==> src/rtl/dmem_arb_pkg.sv <==
// Shared encodings, FSM state type and alignment helper for the dmem arbiter.
package dmem_arb_pkg;

  localparam logic [1:0] DS_BYTE = 2'b00;
  localparam logic [1:0] DS_HALF = 2'b01;
  localparam logic [1:0] DS_RSVD = 2'b10;
  localparam logic [1:0] DS_WORD = 2'b11;

  localparam int unsigned CNT_W = 4;

  typedef enum logic [2:0] {
    ST_IDLE,
    ST_ISSUE,
    ST_WAIT,
    ST_RESP,
    ST_ERR
  } state_e;

  // True when the access size cannot be issued at this byte offset.
  function automatic logic misaligned(input logic [1:0] addr_lo, input logic [1:0] dsize);
    logic bad;
    bad = 1'b0;
    if (dsize == DS_RSVD)      bad = 1'b1;
    else if (dsize == DS_HALF) bad = addr_lo[0];
    else if (dsize == DS_WORD) bad = (addr_lo != 2'b00);
    return bad;
  endfunction

endpackage

==> src/rtl/dmem_arb_if.sv <==
// Requester ports and dmem-side bus of the dmem arbiter.
interface dmem_arb_if #(
  parameter int unsigned AW = 32,
  parameter int unsigned DW = 32
);
  logic          p0_req;
  logic          p0_we;
  logic [1:0]    p0_dsize;
  logic [AW-1:0] p0_addr;
  logic [DW-1:0] p0_wdata;
  logic          p0_ack;
  logic          p0_err;
  logic [DW-1:0] p0_rdata;

  logic          p1_req;
  logic          p1_we;
  logic [1:0]    p1_dsize;
  logic [AW-1:0] p1_addr;
  logic [DW-1:0] p1_wdata;
  logic          p1_ack;
  logic          p1_err;
  logic [DW-1:0] p1_rdata;

  logic          mem_en;
  logic          mem_we;
  logic [1:0]    mem_dsize;
  logic [AW-1:0] mem_addr;
  logic [DW-1:0] mem_wdata;
  logic [DW-1:0] mem_rdata;

  modport slave (
    input  p0_req, p0_we, p0_dsize, p0_addr, p0_wdata,
    output p0_ack, p0_err, p0_rdata,
    input  p1_req, p1_we, p1_dsize, p1_addr, p1_wdata,
    output p1_ack, p1_err, p1_rdata,
    output mem_en, mem_we, mem_dsize, mem_addr, mem_wdata,
    input  mem_rdata
  );

  modport master (
    output p0_req, p0_we, p0_dsize, p0_addr, p0_wdata,
    input  p0_ack, p0_err, p0_rdata,
    output p1_req, p1_we, p1_dsize, p1_addr, p1_wdata,
    input  p1_ack, p1_err, p1_rdata,
    input  mem_en, mem_we, mem_dsize, mem_addr, mem_wdata,
    output mem_rdata
  );
endinterface

==> src/rtl/dmem_arbiter_rr.sv <==
// Combinational two-way round-robin picker; the caller owns last_grant.
module rr_arbiter_2 (
  input  logic [1:0] req_i,
  input  logic       last_grant_i,
  output logic [1:0] grant_c_o
);

  // On a tie the port that did not win last time is favoured.
  always_comb begin
    grant_c_o = req_i;
    if (&req_i) grant_c_o = last_grant_i ? 2'b01 : 2'b10;
  end

endmodule

==> src/rtl/dmem_arbiter.sv <==
// Two-port round-robin arbiter in front of the single-ported data memory.
module dmem_arbiter
  import dmem_arb_pkg::*;
#(
  parameter int unsigned MEM_LAT = 1,
  parameter int unsigned AW      = 32,
  parameter int unsigned DW      = 32
) (
  input  logic     clk,
  input  logic     rst_n,
  dmem_arb_if.slave bus
);

  localparam logic [CNT_W-1:0] CNT_INIT = CNT_W'(MEM_LAT - 1);

  state_e           state_q;
  logic             last_grant_q;
  logic             winner_q;
  logic             we_q;
  logic [CNT_W-1:0] cnt_q;
  logic             p0_ack_q, p0_err_q, p1_ack_q, p1_err_q;
  logic [DW-1:0]    p0_rdata_q, p1_rdata_q;
  logic             mem_en_q, mem_we_q;
  logic [1:0]       mem_dsize_q;
  logic [AW-1:0]    mem_addr_q;
  logic [DW-1:0]    mem_wdata_q;

  logic [1:0]    req_c;
  logic [1:0]    grant_c;
  logic          win_c;
  logic          sel_we_c;
  logic [1:0]    sel_dsize_c;
  logic [AW-1:0] sel_addr_c;
  logic [DW-1:0] sel_wdata_c;

  assign req_c = {bus.p1_req, bus.p0_req};

  rr_arbiter_2 u_rr (
    .req_i        (req_c),
    .last_grant_i (last_grant_q),
    .grant_c_o    (grant_c)
  );

  // Winning port's request fields, only meaningful while some req is high.
  assign win_c       = grant_c[1];
  assign sel_we_c    = win_c ? bus.p1_we    : bus.p0_we;
  assign sel_dsize_c = win_c ? bus.p1_dsize : bus.p0_dsize;
  assign sel_addr_c  = win_c ? bus.p1_addr  : bus.p0_addr;
  assign sel_wdata_c = win_c ? bus.p1_wdata : bus.p0_wdata;

  always_ff @(posedge clk or negedge rst_n) begin
    if (!rst_n) begin
      state_q      <= ST_IDLE;
      last_grant_q <= 1'b1;
      winner_q     <= 1'b0;
      we_q         <= 1'b0;
      cnt_q        <= '0;
      p0_ack_q     <= 1'b0;
      p0_err_q     <= 1'b0;
      p1_ack_q     <= 1'b0;
      p1_err_q     <= 1'b0;
      p0_rdata_q   <= '0;
      p1_rdata_q   <= '0;
      mem_en_q     <= 1'b0;
      mem_we_q     <= 1'b0;
      mem_dsize_q  <= DS_WORD;
      mem_addr_q   <= '0;
      mem_wdata_q  <= '0;
    end else begin
      unique case (state_q)
        ST_IDLE: begin
          if (|req_c) begin
            winner_q     <= win_c;
            last_grant_q <= win_c;
            we_q         <= sel_we_c;
            if (misaligned(sel_addr_c[1:0], sel_dsize_c)) begin
              // Rejected: acknowledge next cycle without touching memory.
              state_q  <= ST_ERR;
              p0_ack_q <= ~win_c;
              p0_err_q <= ~win_c;
              p1_ack_q <= win_c;
              p1_err_q <= win_c;
            end else begin
              state_q     <= ST_ISSUE;
              mem_en_q    <= 1'b1;
              mem_we_q    <= sel_we_c;
              mem_dsize_q <= sel_dsize_c;
              mem_addr_q  <= sel_addr_c;
              mem_wdata_q <= sel_wdata_c;
            end
          end
        end
        ST_ISSUE: begin
          mem_en_q <= 1'b0;
          mem_we_q <= 1'b0;
          cnt_q    <= CNT_INIT;
          state_q  <= ST_WAIT;
        end
        ST_WAIT: begin
          if (cnt_q == '0) begin
            if (!we_q) begin
              if (winner_q) p1_rdata_q <= bus.mem_rdata;
              else          p0_rdata_q <= bus.mem_rdata;
            end
            p0_ack_q <= ~winner_q;
            p1_ack_q <= winner_q;
            state_q  <= ST_RESP;
          end else begin
            cnt_q <= cnt_q - CNT_W'(1);
          end
        end
        ST_RESP, ST_ERR: begin
          p0_ack_q <= 1'b0;
          p0_err_q <= 1'b0;
          p1_ack_q <= 1'b0;
          p1_err_q <= 1'b0;
          state_q  <= ST_IDLE;
        end
        default: state_q <= ST_IDLE;
      endcase
    end
  end

  assign bus.p0_ack    = p0_ack_q;
  assign bus.p0_err    = p0_err_q;
  assign bus.p0_rdata  = p0_rdata_q;
  assign bus.p1_ack    = p1_ack_q;
  assign bus.p1_err    = p1_err_q;
  assign bus.p1_rdata  = p1_rdata_q;
  assign bus.mem_en    = mem_en_q;
  assign bus.mem_we    = mem_we_q;
  assign bus.mem_dsize = mem_dsize_q;
  assign bus.mem_addr  = mem_addr_q;
  assign bus.mem_wdata = mem_wdata_q;

endmodule

==> src/flat_wrapper.sv <==
// flat-port wrapper written by rule: the top's interface ports become plain ports
module dmem_arbiter_flat import dmem_arb_pkg::*;
#(
  parameter int unsigned MEM_LAT = 1,
  parameter int unsigned AW      = 32,
  parameter int unsigned DW      = 32
)
  (clk, rst_n, bus_p0_req, bus_p0_we, bus_p0_dsize, bus_p0_addr, bus_p0_wdata, bus_p0_ack, bus_p0_err, bus_p0_rdata, bus_p1_req, bus_p1_we, bus_p1_dsize, bus_p1_addr, bus_p1_wdata, bus_p1_ack, bus_p1_err, bus_p1_rdata, bus_mem_en, bus_mem_we, bus_mem_dsize, bus_mem_addr, bus_mem_wdata, bus_mem_rdata);
  dmem_arb_if #(.AW(AW), .DW(DW)) bus_i ();
  input  logic clk;
  input  logic rst_n;
  input wire logic [$bits(bus_i.p0_req)-1:0] bus_p0_req;
  input wire logic [$bits(bus_i.p0_we)-1:0] bus_p0_we;
  input wire logic [$bits(bus_i.p0_dsize)-1:0] bus_p0_dsize;
  input wire logic [$bits(bus_i.p0_addr)-1:0] bus_p0_addr;
  input wire logic [$bits(bus_i.p0_wdata)-1:0] bus_p0_wdata;
  output wire logic [$bits(bus_i.p0_ack)-1:0] bus_p0_ack;
  output wire logic [$bits(bus_i.p0_err)-1:0] bus_p0_err;
  output wire logic [$bits(bus_i.p0_rdata)-1:0] bus_p0_rdata;
  input wire logic [$bits(bus_i.p1_req)-1:0] bus_p1_req;
  input wire logic [$bits(bus_i.p1_we)-1:0] bus_p1_we;
  input wire logic [$bits(bus_i.p1_dsize)-1:0] bus_p1_dsize;
  input wire logic [$bits(bus_i.p1_addr)-1:0] bus_p1_addr;
  input wire logic [$bits(bus_i.p1_wdata)-1:0] bus_p1_wdata;
  output wire logic [$bits(bus_i.p1_ack)-1:0] bus_p1_ack;
  output wire logic [$bits(bus_i.p1_err)-1:0] bus_p1_err;
  output wire logic [$bits(bus_i.p1_rdata)-1:0] bus_p1_rdata;
  output wire logic [$bits(bus_i.mem_en)-1:0] bus_mem_en;
  output wire logic [$bits(bus_i.mem_we)-1:0] bus_mem_we;
  output wire logic [$bits(bus_i.mem_dsize)-1:0] bus_mem_dsize;
  output wire logic [$bits(bus_i.mem_addr)-1:0] bus_mem_addr;
  output wire logic [$bits(bus_i.mem_wdata)-1:0] bus_mem_wdata;
  input wire logic [$bits(bus_i.mem_rdata)-1:0] bus_mem_rdata;
  assign bus_i.p0_req = bus_p0_req;
  assign bus_i.p0_we = bus_p0_we;
  assign bus_i.p0_dsize = bus_p0_dsize;
  assign bus_i.p0_addr = bus_p0_addr;
  assign bus_i.p0_wdata = bus_p0_wdata;
  assign bus_p0_ack = bus_i.p0_ack;
  assign bus_p0_err = bus_i.p0_err;
  assign bus_p0_rdata = bus_i.p0_rdata;
  assign bus_i.p1_req = bus_p1_req;
  assign bus_i.p1_we = bus_p1_we;
  assign bus_i.p1_dsize = bus_p1_dsize;
  assign bus_i.p1_addr = bus_p1_addr;
  assign bus_i.p1_wdata = bus_p1_wdata;
  assign bus_p1_ack = bus_i.p1_ack;
  assign bus_p1_err = bus_i.p1_err;
  assign bus_p1_rdata = bus_i.p1_rdata;
  assign bus_mem_en = bus_i.mem_en;
  assign bus_mem_we = bus_i.mem_we;
  assign bus_mem_dsize = bus_i.mem_dsize;
  assign bus_mem_addr = bus_i.mem_addr;
  assign bus_mem_wdata = bus_i.mem_wdata;
  assign bus_i.mem_rdata = bus_mem_rdata;
  dmem_arbiter #(.MEM_LAT(MEM_LAT), .AW(AW), .DW(DW)) u_core (.clk(clk), .rst_n(rst_n), .bus(bus_i));
endmodule
==> config.mk <==
export PLATFORM = asap7
export DESIGN_NAME = dmem_arbiter_flat
export DESIGN_NICKNAME = d
export VERILOG_FILES = /design/src/rtl/dmem_arb_pkg.sv /design/src/rtl/dmem_arb_if.sv /design/src/rtl/dmem_arbiter_rr.sv /design/src/rtl/dmem_arbiter.sv /design/src/flat_wrapper.sv
export SDC_FILE = /design/constraint.sdc
export NUM_CORES = 1
export LEC_CHECK = 0
export ABC_AREA = 1
export BUFFER_PORTS_ARGS = -buffer_cell BUFx2_ASAP7_75t_R
export CAP_MARGIN = 20
export CORE_AREA = 1 1 11.7 22.4
export CORNER = TC
export DETAILED_ROUTE_END_ITERATION = 8
export DIE_AREA = 0 0 12.7 23.4
export GPL_ROUTABILITY_DRIVEN = 0
export PLACE_DENSITY_LB_ADDON = 0.12
export SYNTH_ARGS = -nofsm -noshare
export SYNTH_HDL_FRONTEND = slang
export SYNTH_SLANG_ARGS = --single-unit
export TNS_END_PERCENT = 20
==> constraint.sdc <==
# times in ps, capacitances in fF
create_clock -name clk -period 440 [get_ports clk]
set_clock_uncertainty 20 [all_clocks]
set_input_delay 88 -clock clk [delete_from_list [all_inputs] [get_ports clk]]
set_output_delay 88 -clock clk [all_outputs]
set_load 0.5 [all_outputs]
==> results.toml, run 1 <==
[outcome]
outcome = "finished clean"

[timing]
fin_crit_sh_pct = 86.4
grt_setup_unrepaired = "no"
hold_viol = 0
finalSetupViolations = 0
worstMarginPinSlew_ps = 180
max_freq_mhz = 2630
layout_min_cycle_time_ps = 380
drv_slew = 0
relSlewSlack_pct = 43.6
setup_tns_ps = 0

[setup_path]
worst-r2r-setup-slack_ps = 60
r2r-start = "u_core.state_q[0]"
crit_fanout = 35
timing.rr.end = "u_core.bus.mem_addr[29]"
required_ps = 495
crit_path_start_kind = "flop"
arrival_ps = 435
worst-r2r-cell-count = 9
endpoint_kind = "flop"
path_class = "flop to flop"

[power]
vdd_drop_max_uv = 6850
power.switching_w = 0.000749
p_per_area_nw_per_um2 = 13200
switching_share_pct = 37.2
finalPower_w = 0.00201
pwr-share-seq_pct = 37.5
leakagePower_nw = 103
p_comb_share_pct = 44.3
clockPowerShare_pct = 18.2
power.internal_w = 0.00126

[min_path]
hold_depth = 2
hold_end = "u_core.bus.p0_rdata[18]"
hp-class = "primary input to flop"
min-delay-start = "bus_mem_rdata[18]"

[clock_network]
cts_tree = "built"
cts_max_path_buffers = 2
clock_latency_ps = 85
cts_resized = 0
root_buffer = "BUFx4"
cts_sinks = 146
clkTransAtPathRegs_ps = 15
h-tree-depth = 4
numCtsBuffers = 17

[logic_synthesis]
ys_types = 26
syn_area_per_cell_um2 = 0.140
ys_seq_area_share_pct = 48.0
yosys_warnings = 1
syn_inst = 824
ys_ff_latch = 146
synthesis.area_um2 = 115

[global_routing]
overflow = 0
track_usage_pct = 10.6
grt_max_degree = 65
grt_first_pass_wirelength_um = 4070
grt_pass1_vias = 8135

[die]
die_h_um = 23.4
io_pins = 306
rows = 78
start_util_pct = 51.5
die-area_um2 = 297
die_w_um = 12.7
core_um2 = 224

[placement]
hpwl_um = 2060
placed_area_um2 = 146
placed_cells = 1404
port_buffers = 305

[route]
firstDrtPassIters = 3
drtIter0Drc = 160
routed_wl_um = 2560
ant_nets = 0
vias = 8344
vias_per_cell = 5.75
drc = 0
wl_per_cell_um = 1.76

[finish]
final_cell_mix = "321 x BUFx2, 157 x INVx1, 146 x DFFASRHQNx1, 146 x TIEHIx1, 133 x AO21x1"
finalNetCount = 1453
fin_cells = 1452
syn_to_final_growth_pct = 31.7
n_antenna_cell = 0
drive_gt1_share_pct = 38.6
fin_area_um2 = 152
final_common_cell = "BUFx2"

[run]
cap_violations = 0
per-stage QoR:
step | setup slack [ps] | util (%) | hold WS [ps]
after CTS | 71.0 | 67.4 | 0.483
after detailed placement | 40.7 | 65.0 | 36.5
final | 59.6 | 67.9 | 6.32
after floorplan | 97.8 | - | 33.6
after global routing | 51.4 | 67.9 | -0.112
after global placement | 43.1 | 65.0 | 35.5
synthesized netlist by cell type:
cell type / number / area share (%)
DFFASRHQNx1: 146 / 48
BUFx4f: 5 / 0.51
AND3x1: 4 / 0.30
NOR3x2: 1 / 0.25
BUFx3: 8 / 0.61
NAND2x1: 44 / 3.3
TIEHIx1: 1 / 0.038
NOR2x1: 76 / 5.8
AOI21x1: 6 / 0.61
AO22x1: 1 / 0.11
OAI22x1: 1 / 0.13
NAND3x1: 6 / 0.83
NOR3x1: 1 / 0.14
NAND2x2: 57 / 7.2
INVx1: 157 / 6.0
OA21x2: 3 / 0.27
AO21x1: 133 / 10
AND2x2: 66 / 5.0
AOI22x1: 1 / 0.13
OAI21x1: 73 / 7.4
BUFx2: 20 / 1.3
OR3x1: 1 / 0.076
BUFx12f: 7 / 1.6
INVx4: 1 / 0.076
INVx2: 3 / 0.15
BUFx6f: 2 / 0.25
final cells by class:
| cell class | count | area (um^2) |
|---|---|---|
| inverter | 161 | 7.13 |
| tap | 156 | 4.55 |
| timing repair buffer | 337 | 25.3 |
| multi-input combinational | 474 | 48.0 |
| sequential | 146 | 55.3 |
| fill | 1268 | 72.0 |
| tie | 146 | 6.39 |
| clock buffer | 22 | 4.26 |
| clock inverter | 10 | 1.05 |
power by group through the flow:
stage,clock (W),sequential (W),combinational (W)
2_1_floorplan,0,0.000746,0.000648
3_3_place_gp,0,0.000761,0.000889
3_5_place_dp,0,0.000763,0.000897
4_1_cts,0.000372,0.000756,0.000899
5_1_grt,0.000385,0.000766,0.000946
6_report,0.000367,0.000755,0.000891
kinds of logic after synthesis:
| group | synth area share [%] |
|---|---|
| and+or+nand+nor | 22.9 |
| AOI/OAI and AO/OA | 18.7 |
| buffers and inverters | 10.4 |
| DFF | 48.0 |
| other | 0.0379 |
worst max-delay path, cell delays in order (launching register included):
cell and delay, ps:
DFFASRHQNx1 73, NAND2x1 28, NOR2x1 26, INVx1 24, NOR2x1 31, INVx2 25, NOR3x2 30, BUFx6f 43
NAND2x2 27, OAI21x1 13
routing by layer:
layer	vias to the layer above	wire (um)	share of wire, %	global-route usage (%)
M5	2	146	5.7	4.32
M7	-	0	0	0
M1	3284	-	-	-
M4	142	294	11	5.48
M6	2	0	0	0
M3	519	1290	50	22.0
M2	4395	832	32	20.4
how the worst max path moves through the flow:
stage,startpoint,endpoint,cells past startpoint
floorplan,bus_p1_req,u_core.bus.mem_addr[0],10
global placement,bus_p0_req,u_core.bus.mem_wdata[1],10
detailed placement,bus_p0_req,u_core.bus.mem_wdata[1],10
CTS,u_core.state_q[0],u_core.bus.mem_wdata[0],9
global route,u_core.state_q[0],u_core.bus.mem_wdata[1],9
finish,u_core.state_q[0],u_core.bus.mem_addr[29],9
sequential cells by signal, summed over array words and instances, names as in the netlist, 2 cells and up:
signal                flops
u_core.bus.mem_addr      32
u_core.bus.mem_wdata     32
u_core.bus.p0_rdata      32
u_core.bus.p1_rdata      32
u_core.cnt_q              4
u_core.state_q            3
u_core.bus.mem_dsize      2
what timing repair did:
item / 4_1_cts / 5_1_grt
endpoints found under the hold margin: 3 / 22
hold buffers: 1 / 15
setup buffers: 0 / 0
Note: power is estimated with default switching activity, not from simulation.
==> run 2, diff against run 1 <==
Settings changed: PLACE_DENSITY from default to 0.81, PLACE_DENSITY_LB_ADDON 0.12 to default.
==> run 2 against run 1 <==
Effect of this change: first-iteration DRC count decreased by 10%; flip-flop and latch count did not move; sequential power barely moved; die area did not move; cell count grew 0.90%; via count increased by 1.3%; setup slack improved by 9.0 ps; non-clock buffer count is 13 higher; combinational power increased by 1%; routed wire length grew 0.70%; core utilization rose by 0.57 points; critical path type unchanged; largest power group unchanged.
==> results.toml, run 2 (same netlist as run 1, synthesis figures left out) <==
[run]
cap_violations = 0

[clock_network]
cts_sinks = 146
clock_latency_ps = 86
clkTransAtPathRegs_ps = 16
cts_tree = "built"
numCtsBuffers = 17
root_buffer = "BUFx4"
cts_max_path_buffers = 2
h-tree-depth = 4

[route]
vias = 8449
wl_per_cell_um = 1.76
drtIter0Drc = 144
drc = 0
ant_nets = 0
firstDrtPassIters = 4
vias_per_cell = 5.77
routed_wl_um = 2580

[timing]
finalSetupViolations = 0
drv_slew = 0
hold_viol = 0
max_freq_mhz = 2690
layout_min_cycle_time_ps = 371
worstMarginPinSlew_ps = 162
relSlewSlack_pct = 49.4
grt_setup_unrepaired = "no"
setup_tns_ps = 0
fin_crit_sh_pct = 84.4

[die]
core_um2 = 224
die_w_um = 12.7
die-area_um2 = 297
start_util_pct = 51.5
die_h_um = 23.4
rows = 78
io_pins = 306

[placement]
port_buffers = 305
placed_area_um2 = 146
hpwl_um = 2070

[setup_path]
endpoint_kind = "flop"
path_class = "flop to flop"
crit_fanout = 29
crit_path_start_kind = "flop"
required_ps = 483
arrival_ps = 414

[global_routing]
grt_pass1_vias = 8211
grt_max_degree = 72
track_usage_pct = 10.6
overflow = 0
grt_first_pass_wirelength_um = 4080

[power]
p_per_area_nw_per_um2 = 13200
power.switching_w = 0.000755
leakagePower_nw = 105
pwr-share-seq_pct = 37.3
switching_share_pct = 37.2
power.internal_w = 0.00127
clockPowerShare_pct = 18.2
vdd_drop_max_uv = 7420
p_comb_share_pct = 44.5

[finish]
fill_cells = 1160
final_common_cell = "BUFx2"
fin_area_um2 = 153
final_cell_mix = "332 x BUFx2, 157 x INVx1, 146 x DFFASRHQNx1, 146 x TIEHIx1, 133 x AO21x1"
multi_input_area_um2 = 48.0
n_antenna_cell = 0
syn_to_final_growth_pct = 32.8
finalNetCount = 1466
drive_gt1_share_pct = 39.2
seq_area_um2 = 55.3

[min_path]
hp-class = "primary input to flop"

[outcome]
outcome = "finished clean"
run 2: cell count changes in the layout (fill, tap and decap cells not counted):
cell    delta
BUFx2     +11
BUFx10     +3
INVx3      -3
INVx5      +3
BUFx3      +2
BUFx6f     -2
INVx6      -1
run 2: path summary, 6_finish.rpt:
path,slack (ps),from,endpoint,cells after the start
hold reg to reg,35,u_core.cnt_q[2],u_core.cnt_q[2],1
min in group asynchronous,11,rst_n,u_core.bus.mem_addr[10],2
hold / removal,7,bus_mem_rdata[19],u_core.bus.p1_rdata[19],2
setup reg to reg,69,u_core.state_q[0],u_core.bus.mem_addr[28],9
setup / recovery,69,u_core.state_q[0],u_core.bus.mem_addr[28],9
max in group asynchronous,258,rst_n,u_core.bus.mem_wdata[9],3
run 2: power groups by stage:
stage / Combinational (W) / Sequential [W] / Clock (W)
floorplan: 0.000648 / 0.000746 / 0
global placement: 0.000894 / 0.000762 / 0
detailed placement: 0.000906 / 0.000765 / 0
CTS: 0.000909 / 0.000758 / 0.000375
global route: 0.000960 / 0.000768 / 0.000387
finish: 0.000904 / 0.000757 / 0.000369
run 2: final cells by class:
cell class,count,area share [%]
clock inverter,9,0.666
multi-input combinational,474,31.3
sequential,146,36.1
clock buffer,23,2.82
inverter,161,4.65
tie,146,4.17
tap,156,2.97
timing repair buffer,350,17.3
run 2: worst max-delay path, cell delays in order, from the launching register on:
cell         delay, ps
DFFASRHQNx1         74
NAND2x1             28
NOR2x1              25
INVx1               24
NOR2x1              31
INVx2               25
NOR3x2              26
BUFx6f              26
BUFx10              36
OAI21x1             20
run 2: per-stage QoR:
stage          util (%)  setup slack, ps  hold slack, ps  total power [W]  cells
2_1_floorplan         -             97.8            33.6          0.00139    969
3_3_place_gp       65.2             56.6            36.3          0.00166   1407
3_5_place_dp       65.2             52.1            36.5          0.00167   1407
4_1_cts            67.6             72.8           0.494          0.00204   1440
5_1_grt            68.4             54.6          0.0944          0.00212   1465
6_report           68.4             68.7            7.06          0.00203   1465
run 2: timing repair:
item | 4_1_cts | 5_1_grt
gates resized for setup | 0 | 0
hold endpoints to repair | 11 | 47
setup buffers | 0 | 0
hold buffers | 1 | 25
run 2: per-layer routing:
metal | routed length (um) | global-route usage, % | up-vias
M4 | 292 | 4.75 | 140
M3 | 1310 | 21.7 | 542
M5 | 160 | 5.12 | 0
M7 | 0 | 0 | -
M6 | 0 | 0 | 0
M1 | - | - | 3310
M2 | 811 | 20.7 | 4457
